--- src/rtl/scan_chain_driver.sv ---
// Tester-side scan driver: shifts one pattern into the chain while unloading and grading the old contents.
// Optional per-bit compare masking is enabled by defining SCAN_XMASK_EN.
module scan_chain_driver #(
  parameter int CHAIN_LEN = 8,
  parameter int TALLY_W   = 16
) (
  input  logic                           sclk,
  input  logic                           rst_n,
  input  logic                           pat_valid,
  output logic                           pat_ready,
  input  logic [CHAIN_LEN-1:0]           pat_load,
  input  logic [CHAIN_LEN-1:0]           pat_exp,
  input  logic [CHAIN_LEN-1:0]           pat_mask,
  output logic                           se,
  output logic                           si,
  input  logic                           so,
  output logic                           res_valid,
  input  logic                           res_ready,
  output logic [CHAIN_LEN-1:0]           res_data,
  output logic                           res_fail,
  output logic [$clog2(CHAIN_LEN+1)-1:0] res_errs,
  output logic [TALLY_W-1:0]             pass_cnt,
  output logic [TALLY_W-1:0]             fail_cnt
);

  localparam int ERRS_W = $clog2(CHAIN_LEN + 1);
  localparam int K_W    = $clog2(CHAIN_LEN);

  typedef enum logic [1:0] {
    S_IDLE,
    S_SHIFT,
    S_RESULT
  } state_t;

  state_t                state_q, state_d;
  logic [K_W-1:0]        k_q;
  logic [CHAIN_LEN-1:0]  load_sr;
  logic [CHAIN_LEN-1:0]  exp_q;
  logic [CHAIN_LEN-1:0]  cmp_mask;
  logic [CHAIN_LEN-1:0]  capture;
  logic [ERRS_W-1:0]     errs_d;
  logic                  accept;
  logic                  last_shift;

  function automatic logic [ERRS_W-1:0] popcount(input logic [CHAIN_LEN-1:0] v);
    logic [ERRS_W-1:0] c;
    c = '0;
    for (int i = 0; i < CHAIN_LEN; i++) c = c + ERRS_W'(v[i]);
    return c;
  endfunction

`ifdef SCAN_XMASK_EN
  logic [CHAIN_LEN-1:0] mask_q;

  always_ff @(posedge sclk or negedge rst_n) begin
    if (!rst_n)      mask_q <= '0;
    else if (accept) mask_q <= pat_mask;
  end

  assign cmp_mask = mask_q;
`else
  logic unused_mask;

  assign unused_mask = ^pat_mask;
  assign cmp_mask    = '1;
`endif

  // The unloaded bit enters at the LSB, so after CHAIN_LEN samples the first one sits at the MSB.
  assign capture    = {res_data[CHAIN_LEN-2:0], so};
  assign errs_d     = popcount((capture ^ exp_q) & cmp_mask);
  assign accept     = pat_valid && pat_ready;
  assign last_shift = (state_q == S_SHIFT) && (k_q == K_W'(CHAIN_LEN - 1));

  // NOTE: sequential state uses non-blocking assignments so every flop samples pre-edge values.
  always_ff @(posedge sclk or negedge rst_n) begin
    if (!rst_n) state_q <= S_IDLE;
    else        state_q <= state_d;
  end

  // NOTE: every output of this block gets a default first, so no path can infer a latch.
  always_comb begin
    state_d   = state_q;
    pat_ready = 1'b0;
    case (state_q)
      S_IDLE: begin
        pat_ready = 1'b1;
        if (pat_valid) state_d = S_SHIFT;
      end
      S_SHIFT: begin
        if (last_shift) state_d = S_RESULT;
      end
      S_RESULT: begin
        if (res_ready) state_d = S_IDLE;
      end
      default: state_d = S_IDLE;
    endcase
  end

  always_ff @(posedge sclk or negedge rst_n) begin
    if (!rst_n) begin
      k_q       <= '0;
      load_sr   <= '0;
      exp_q     <= '0;
      se        <= 1'b0;
      si        <= 1'b0;
      res_valid <= 1'b0;
      res_data  <= '0;
      res_errs  <= '0;
      res_fail  <= 1'b0;
      pass_cnt  <= '0;
      fail_cnt  <= '0;
    end else if (accept) begin
      // si presents the MSB now; the remaining bits queue up behind it in load_sr.
      load_sr <= pat_load << 1;
      exp_q   <= pat_exp;
      k_q     <= '0;
      se      <= 1'b1;
      si      <= pat_load[CHAIN_LEN-1];
    end else if (state_q == S_SHIFT) begin
      res_data <= capture;
      load_sr  <= load_sr << 1;
      k_q      <= k_q + 1'b1;
      if (last_shift) begin
        se        <= 1'b0;
        si        <= 1'b0;
        res_valid <= 1'b1;
        res_errs  <= errs_d;
        res_fail  <= (errs_d != '0);
        if (errs_d != '0) begin
          if (fail_cnt != '1) fail_cnt <= fail_cnt + 1'b1;
        end else begin
          if (pass_cnt != '1) pass_cnt <= pass_cnt + 1'b1;
        end
      end else begin
        si <= load_sr[CHAIN_LEN-1];
      end
    end else if (state_q == S_RESULT && res_ready) begin
      res_valid <= 1'b0;
    end
  end

endmodule

--- config.mk ---
export PLATFORM = asap7
export DESIGN_NAME = scan_chain_driver
export DESIGN_NICKNAME = d
export VERILOG_FILES = /design/src/rtl/scan_chain_driver.sv
export SDC_FILE = /design/constraint.sdc
export NUM_CORES = 1
export LEC_CHECK = 0
export ABC_AREA = 1
export BUFFER_PORTS_ARGS = -buffer_cell BUFx2_ASAP7_75t_R
export CELL_PAD_IN_SITES_DETAIL_PLACEMENT = 1
export CELL_PAD_IN_SITES_GLOBAL_PLACEMENT = 1
export CORE_ASPECT_RATIO = 1.1
export CORE_MARGIN = 1
export CORE_UTILIZATION = 35
export CORNER = TC
export CTS_BUF_LIST = BUFx4_ASAP7_75t_R
export CTS_CLUSTER_SIZE = 14
export DETAILED_ROUTE_END_ITERATION = 10
export GPL_TIMING_DRIVEN = 0
export PLACE_DENSITY_LB_ADDON = 0.1
export SLEW_MARGIN = 0
export SYNTH_ARGS = -nofsm -noshare
export SYNTH_HDL_FRONTEND = slang
export SYNTH_SLANG_ARGS = --single-unit
--- constraint.sdc ---
# times in ps, capacitances in fF
create_clock -name sclk -period 1500 [get_ports sclk]
set_clock_uncertainty 20 [all_clocks]
set_input_delay 300 -clock sclk [delete_from_list [all_inputs] [get_ports sclk]]
set_output_delay 300 -clock sclk [all_outputs]
set_load 1 [all_outputs]
==> flow_summary.ini, run 1 <==
[setup_path]
worstPathMaxFanout = 10
path_cells = BUFx2, XNOR2x2, FAx1, INVx1, FAx1, INVx1, FAx1, FAx1, OR4x2, NOR2x2, INVx4, NOR2x2, BUFx6f, NOR2x1, AOI21x1
cell_with_the_biggest_individual_delay_on_the_critical_path = FAx1_ASAP7_75t_R
count_of_buffering_cells_on_the_critical_path_with_inverters_included = 5
worstPathRequired_ps = 1524
critPathMostFrequentCell = FAx1_ASAP7_75t_R
path_delay_family = adder cells
regToRegSetupSlack_ps = 888
worst_r2r_endpoint = pass_cnt[11]
critical_path.endpoint_type = flop
type_of_the_setup_path_with_the_least_slack = in -> reg
crit_path_max_incr_delay_ps = 82
rr_startpoint = res_data[0]
timing.critical_path.arrival_ps = 818
reg2reg_depth = 14
crit_path_start_kind = primary input

[die]
std_cell_rows = 48
floorplan.core_area_um2 = 156
die_area_um2 = 215
die_w_um = 14.1
io-pin-count = 78
die-height_um = 15.3
floorplan.initialDensity_pct = 36.0

[global_routing]
grt_most_used_layer = M2
track_usage_pct = 6.64
grt.overflow.total = 0
grt_first_pass_wirelength_mm = 1.81
grt_m3_usage_pct = 13.4
grt.m4_usage_pct = 2.15
vias_in_the_first_global_route = 3760
global_route.usage.m2_pct = 14.2
grt_max_degree = 23

[placed_design]
placedInstanceArea_um2 = 67.7
hpwl_um = 848
place.gp.congestion = 0.531
post-place-ws_ps = 634
dpl.cell_count = 610
io_buffer_count = 69

[clock_network]
cts_hold_repair.buffers = 0
tritoncts_clock_tree = built
cts_setup_buffers = 0
cts_resized = 0
numClockSinks = 68
clk-insertion-delay-late_ps = 63
cts_htree_levels = 3
path_clk_slew_ps = 22
buffer_type_at_the_clock_tree_root = BUFx4_ASAP7_75t_R
numCtsBuffers = 9
clockBufferDepth = 2

[synth]
ys_ff_latch = 68
synth_seq_area_share_pct = 45.9
number_of_library_cell_types_mapped_by_synthesis = 35
postSynthAreaPerCell_um2 = 0.150
ys_warn_count = 1
synthesis.area_um2 = 56.1
postSynthCellCount = 375

[min_path]
hold_path_startpoint = res_errs[0]
timing.hold.worst.class = reg -> reg
worst_hold_path.endpoint = res_errs[0]
worstHoldPathCells = 1

[detailed_routing]
drc = 0
routed-via-count = 3736
first_pass_iters = 3
antenna_left = 0
routed_wirelength_mm = 1.11
drc_violation_total_after_the_first_tritonroute_iteration = 72
viasPerCell = 5.97
avgRoutedWirePerCell_um = 1.77

[layout]
layout.area.seq_um2 = 25.8
final-instance-count-excl-fill = 626
multiInputGateArea_um2 = 25.7
diodes = 0
syn_to_final_growth_pct = 23.2
most-common-layout-cells = BUFx2_ASAP7_75t_R, DFFASRHQNx1_ASAP7_75t_R, TIEHIx1_ASAP7_75t_R, INVx1_ASAP7_75t_R, OAI21x1_ASAP7_75t_R
layout.cells.most_common = BUFx2_ASAP7_75t_R
final_core_utilization_pct = 44.3
final.fill_count = 1042
final_layout_size_suffix_gt1_share_pct = 32.3
finalNetCount = 558
design_area_um2 = 69.1

[power]
pwr_density_cell_nw_per_um2 = 4190
power.switching_mw = 0.127
intPower_mw = 0.162
p_sw_share_pct = 44.0
comb_power_share_pct = 58.0
vdd.ir_drop.worst_mv = 1.55
power_share_of_the_clock_group_pct = 11.4
static-leakage-power_nw = 48.4
share_seq_of_total_power_pct = 30.6
finalPower_mw = 0.290

[run]
drv.max_cap_violation_count = 0

[run_status]
run_status = complete, no violations

[sta]
fin_crit_sh_pct = 52.9
finalWorstSetupSlack_ps = 706
clock.fmax_ghz = 1.26
layout_min_cycle_time_ps = 794
timing_worst_slew_pin_value_ps = 81.0
slew-limit-headroom_pct = 74.7
final-hold-violation-count = 0
whs_ps = 36.6
final_max_slew_viol_count = 0
fin_tns_setup_ps = 0
setup_viol_count_final = 0
rsz0062_at_grt = false
## power by group through the flow
stage | registers, mW | logic (mW) | clock network [mW]
after CTS | 0.0890 | 0.170 | 0.0339
after global placement | 0.0901 | 0.166 | 0
after detailed placement | 0.0904 | 0.169 | 0
after floorplan | 0.0883 | 0.141 | 0
final | 0.0887 | 0.168 | 0.0329
after global routing | 0.0902 | 0.177 | 0.0353
## state kept, by name (all words and copies together), names as in the netlist
| signal | flops |
|---|---|
| pass_cnt | 16 |
| fail_cnt | 16 |
| exp_q | 8 |
| res_fail | 1 |
| load_sr | 7 |
| res_valid | 1 |
| se | 1 |
| state_q | 2 |
| si | 1 |
| res_data | 8 |
| res_errs | 4 |
| k_q | 3 |
## logic make-up after synthesis
kind of cell	share of synthesized area [%]
flip-flops	45.9
XOR/XNOR	9.15
AO/OA/AOI/OAI	16.3
buffers and inverters	8.18
adder cells (fa/ha/maj)	1.45
AND/OR/NAND/NOR	18.9
other	0.0779
## Yosys cell counts
master                   instances  area, um^2
BUFx6f_ASAP7_75t_R               2       0.292
BUFx2_ASAP7_75t_R                8       0.583
XNOR2x2_ASAP7_75t_R              2       0.321
OA21x2_ASAP7_75t_R               6       0.612
INVx4_ASAP7_75t_R                3       0.262
AO22x1_ASAP7_75t_R               1       0.131
AO221x1_ASAP7_75t_R              7        1.02
INVx2_ASAP7_75t_R               10       0.583
OAI21x1_ASAP7_75t_R             36        4.20
INVx3_ASAP7_75t_R                1      0.0729
BUFx12f_ASAP7_75t_R              1       0.262
AND5x1_ASAP7_75t_R               1       0.117
NOR2x1_ASAP7_75t_R              34        2.97
AO32x1_ASAP7_75t_R               3       0.350
TIEHIx1_ASAP7_75t_R              1      0.0437
NOR3x1_ASAP7_75t_R               2       0.321
AO21x1_ASAP7_75t_R              26        2.27
DFFASRHQNx1_ASAP7_75t_R         68        25.8
NAND2x1_ASAP7_75t_R             17        1.49
AND4x1_ASAP7_75t_R               4       0.408
NAND3x2_ASAP7_75t_R              2       0.583
AOI21x1_ASAP7_75t_R              5       0.583
NAND3x1_ASAP7_75t_R              1       0.160
INVx1_ASAP7_75t_R               58        2.54
AND2x4_ASAP7_75t_R               2       0.292
OR3x1_ASAP7_75t_R                8       0.700
FAx1_ASAP7_75t_R                 4       0.816
AND3x2_ASAP7_75t_R               1       0.102
NOR3x2_ASAP7_75t_R               2       0.583
OR4x2_ASAP7_75t_R                1       0.117
AND3x1_ASAP7_75t_R              16        1.40
NOR2x2_ASAP7_75t_R               4       0.583
XOR2x2_ASAP7_75t_R              30        4.81
NAND2x2_ASAP7_75t_R              1       0.146
AND2x2_ASAP7_75t_R               7       0.612
## worst max path at each step
stage / end / startpoint / cells past startpoint / slack, ps
2_1_floorplan: pass_cnt[11] / so / 14 / 698
3_3_place_gp: pass_cnt[11] / so / 15 / 642
3_5_place_dp: pass_cnt[11] / so / 15 / 634
4_1_cts: pass_cnt[11] / so / 15 / 705
5_1_grt: pass_cnt[11] / so / 15 / 687
6_report: pass_cnt[11] / so / 15 / 706
## metal layers
layer | vias up | wire (um)
M7 | - | 0
M6 | 0 | 0
M5 | 0 | 42
M4 | 44 | 67
M3 | 132 | 551
M2 | 2146 | 444
M1 | 1414 | -
## area by class of cell
cell class / count / area share (%)
buffer: 11 / 1.64
tie: 68 / 4.30
clock inverter: 6 / 0.569
sequential: 68 / 37.3
clock buffer: 10 / 1.48
multi-input combinational: 223 / 37.2
timing repair buffer: 72 / 8.50
inverter: 72 / 5.00
tap: 96 / 4.05
(Power assumes the default switching activity.)
==> inputs of run 2 (changes only) <==
--- a/config.mk
+++ b/config.mk
@@ -5,7 +5,7 @@
 export SDC_FILE = /design/constraint.sdc
 export NUM_CORES = 1
 export LEC_CHECK = 0
-export ABC_AREA = 1
+export ABC_AREA = 0
 export BUFFER_PORTS_ARGS = -buffer_cell BUFx2_ASAP7_75t_R
 export CELL_PAD_IN_SITES_DETAIL_PLACEMENT = 1
 export CELL_PAD_IN_SITES_GLOBAL_PLACEMENT = 1
==> constraint.sdc (replaced) <==
# times in ps, capacitances in fF
create_clock -name sclk -period 730 [get_ports sclk]
set_clock_uncertainty 20 [all_clocks]
set_input_delay 146 -clock sclk [delete_from_list [all_inputs] [get_ports sclk]]
set_output_delay 146 -clock sclk [all_outputs]
set_load 1 [all_outputs]
==> run 2 against run 1 <==
Sequential share of layout area rose by 3.9 points. Global-route usage shrank 0.14 points. Sequential power rose by 110%. Critical path depth down 1. Critical path type unchanged. Largest power group unchanged. Highest routed layer unchanged.
==> flow_summary.ini, run 2 <==
[min_path]
timing.hold.worst.class = reg -> reg

[synth]
synth_largest_type_area_fraction_pct = 51.7
ys_dominant_reg_cell = DFFASRHQNx1_ASAP7_75t_R
synthTopCellsByArea = DFFASRHQNx1_ASAP7_75t_R, XNOR2x2_ASAP7_75t_R, INVx1_ASAP7_75t_R
number_of_library_cell_types_mapped_by_synthesis = 33
synth_async_sr_flop_share_pct = 100
synthesis.area_um2 = 49.9
synth_seq_area_share_pct = 51.7
synth_area_leader_cell = DFFASRHQNx1_ASAP7_75t_R
ys_warn_count = 1
post-synth-top-count-cell = DFFASRHQNx1_ASAP7_75t_R
commonest_cells_post_synth = DFFASRHQNx1_ASAP7_75t_R, INVx1_ASAP7_75t_R, OR4x1_ASAP7_75t_R, XNOR2x2_ASAP7_75t_R
postSynthCellCount = 324
ys_ff_latch = 68
postSynthAreaPerCell_um2 = 0.154

[setup_path]
worstPathRequired_ps = 753
worstPathMaxFanout = 10
type_of_the_setup_path_with_the_least_slack = in -> reg
crit_path_start_kind = primary input
timing.critical_path.arrival_ps = 648
critical_path.endpoint_type = flop

[detailed_routing]
routed-via-count = 3356
drc_violation_total_after_the_first_tritonroute_iteration = 76
routed_wirelength_um = 986
wl_m2_um = 393
first_pass_iters = 3
avgRoutedWirePerCell_um = 1.73
antenna_left = 0
drc = 0
m4RoutedLength_um = 61
wl_m3_um = 480
viasPerCell = 5.89

[power]
power.switching_mw = 0.240
comb_power_share_pct = 57.4
static-leakage-power_nw = 43.9
power_share_of_the_clock_group_pct = 11.6
vdd.ir_drop.worst_mv = 2.74
share_seq_of_total_power_pct = 31.0
pwr_density_cell_nw_per_um2 = 9430
p_sw_share_pct = 40.6
intPower_mw = 0.351
finalPower_mw = 0.590

[clock_network]
cts_resized = 0
clockBufferDepth = 2
cts_htree_levels = 3
buffer_type_at_the_clock_tree_root = BUFx4_ASAP7_75t_R
numClockSinks = 68
clk-insertion-delay-late_ps = 63
tritoncts_clock_tree = built
cts_hold_repair.buffers = 0
cts_setup_buffers = 0
path_clk_slew_ps = 20
numCtsBuffers = 9

[die]
die_w_um = 13.4
die-height_um = 14.5
std_cell_rows = 46
die_area_um2 = 194
floorplan.initialDensity_pct = 35.4
io-pin-count = 78
floorplan.core_area_um2 = 141

[sta]
slew-limit-headroom_pct = 66.3
timing_worst_slew_pin_value_ps = 108
clock.fmax_ghz = 1.60
final-hold-violation-count = 0
rsz0062_at_grt = false
layout_min_cycle_time_ps = 625
fin_crit_sh_pct = 85.6
setup_viol_count_final = 0
final_max_slew_viol_count = 0
fin_tns_setup_ps = 0

[placed_design]
hpwl_um = 732
io_buffer_count = 69
place.gp.congestion = 0.533
placedInstanceArea_um2 = 60.5

[layout]
most-common-layout-cells = BUFx2_ASAP7_75t_R, DFFASRHQNx1_ASAP7_75t_R, TIEHIx1_ASAP7_75t_R, INVx1_ASAP7_75t_R
syn_to_final_growth_pct = 25.5
final.fill_count = 903
largest_registers = fail_cnt: 16 flops, pass_cnt: 16 flops
layout.cells.most_common = BUFx2_ASAP7_75t_R
diodes = 0
finalNetCount = 506
design_area_um2 = 62.6
final_layout_size_suffix_gt1_share_pct = 32.6

[global_routing]
vias_in_the_first_global_route = 3411
grt_max_degree = 69
grt.overflow.total = 0
grt_first_pass_wirelength_mm = 1.59
track_usage_pct = 6.51

[run]
drv.max_cap_violation_count = 0

[run_status]
run_status = complete, no violations
-- run 2: cell count changes in the layout (fill, tap and decap cells not counted), moves of 9 or more --
cell | before | now
OR4x1_ASAP7_75t_R | 0 | 20
XNOR2x2_ASAP7_75t_R | 2 | 20
OR3x1_ASAP7_75t_R | 8 | 19
XOR2x2_ASAP7_75t_R | 30 | 6
NAND2x1_ASAP7_75t_R | 17 | 8
AND3x1_ASAP7_75t_R | 16 | 6
INVx2_ASAP7_75t_R | 14 | 5
NOR2x1_ASAP7_75t_R | 34 | 16
OAI21x1_ASAP7_75t_R | 36 | 7
-- run 2: power by group through the flow --
stage / sequential, mW / clock (mW) / combinational (mW)
after global routing: 0.186 / 0.0744 / 0.358
after floorplan: 0.182 / 0 / 0.285
final: 0.183 / 0.0686 / 0.339
after global placement: 0.186 / 0 / 0.337
after detailed placement: 0.187 / 0 / 0.340
after CTS: 0.184 / 0.0707 / 0.342
-- run 2: routing by layer --
| layer | share of wire (%) | GRT usage, % | up-vias |
|---|---|---|---|
| M1 | - | - | 1271 |
| M7 | 0 | 0 | - |
| M6 | 0 | 0 | 0 |
| M2 | 40 | 13.7 | 1883 |
| M3 | 49 | 13.0 | 147 |
| M4 | 6.2 | 2.15 | 55 |
| M5 | 5.1 | 3.06 | 0 |
-- run 2: worst paths after layout --
kind	depth (start not counted)	startpoint	slack [ps]	end
worst max-delay path	14	so	105	pass_cnt[13]
worst max register to register	13	exp_q[0]	135	pass_cnt[13]
max in group asynchronous	2	rst_n	537	fail_cnt[12]
worst min-delay path	1	pass_cnt[15]	39	pass_cnt[15]
min in group asynchronous	1	rst_n	71	exp_q[6]
worst min register to register	1	pass_cnt[15]	39	pass_cnt[15]
-- run 2: cell families after synthesis --
| group | synth area share (%) |
|---|---|
| buffers and inverters | 7.13 |
| adders and majority gates | 1.64 |
| other | 0.0877 |
| AOI/OAI and AO/OA | 10.3 |
| xor gates and xnor gates | 10.5 |
| DFF | 51.7 |
| and+or+nand+nor | 18.6 |
-- run 2: area by class of cell --
class / instances / area, um^2 / area share [%]
plain buffers: 9 / 0.744 / 1.19
well taps: 92 / 2.68 / 4.28
multi-input cells: 182 / 20.5 / 32.7
repair buffers: 71 / 5.67 / 9.06
clock buffers: 12 / 1.22 / 1.96
clock inverters: 4 / 0.233 / 0.373
tie cells: 68 / 2.97 / 4.75
inverters: 64 / 2.81 / 4.49
flip-flops and latches: 68 / 25.8 / 41.2
-- run 2: critical path, cell delays in order --
cell and delay [ps]:
BUFx2_ASAP7_75t_R 16, XNOR2x2_ASAP7_75t_R 38, FAx1_ASAP7_75t_R 62, INVx1_ASAP7_75t_R 19
FAx1_ASAP7_75t_R 53, INVx1_ASAP7_75t_R 20, FAx1_ASAP7_75t_R 34, FAx1_ASAP7_75t_R 63
INVx1_ASAP7_75t_R 26, AND4x2_ASAP7_75t_R 54, NAND3x1_ASAP7_75t_R 25, BUFx6f_ASAP7_75t_R 30
OR3x1_ASAP7_75t_R 31, XNOR2x2_ASAP7_75t_R 29
-- run 2: through the flow --
stage	utilization (%)	hold slack (ps)	setup WS, ps	std cells
floorplan	-	35.1	97.3	391
CTS	44.0	37.8	100	568
detailed placement	43.0	37.3	31.4	552
finish	44.5	38.6	105	570
global route	44.5	39.5	87.4	570
global placement	43.0	37.2	38.8	552
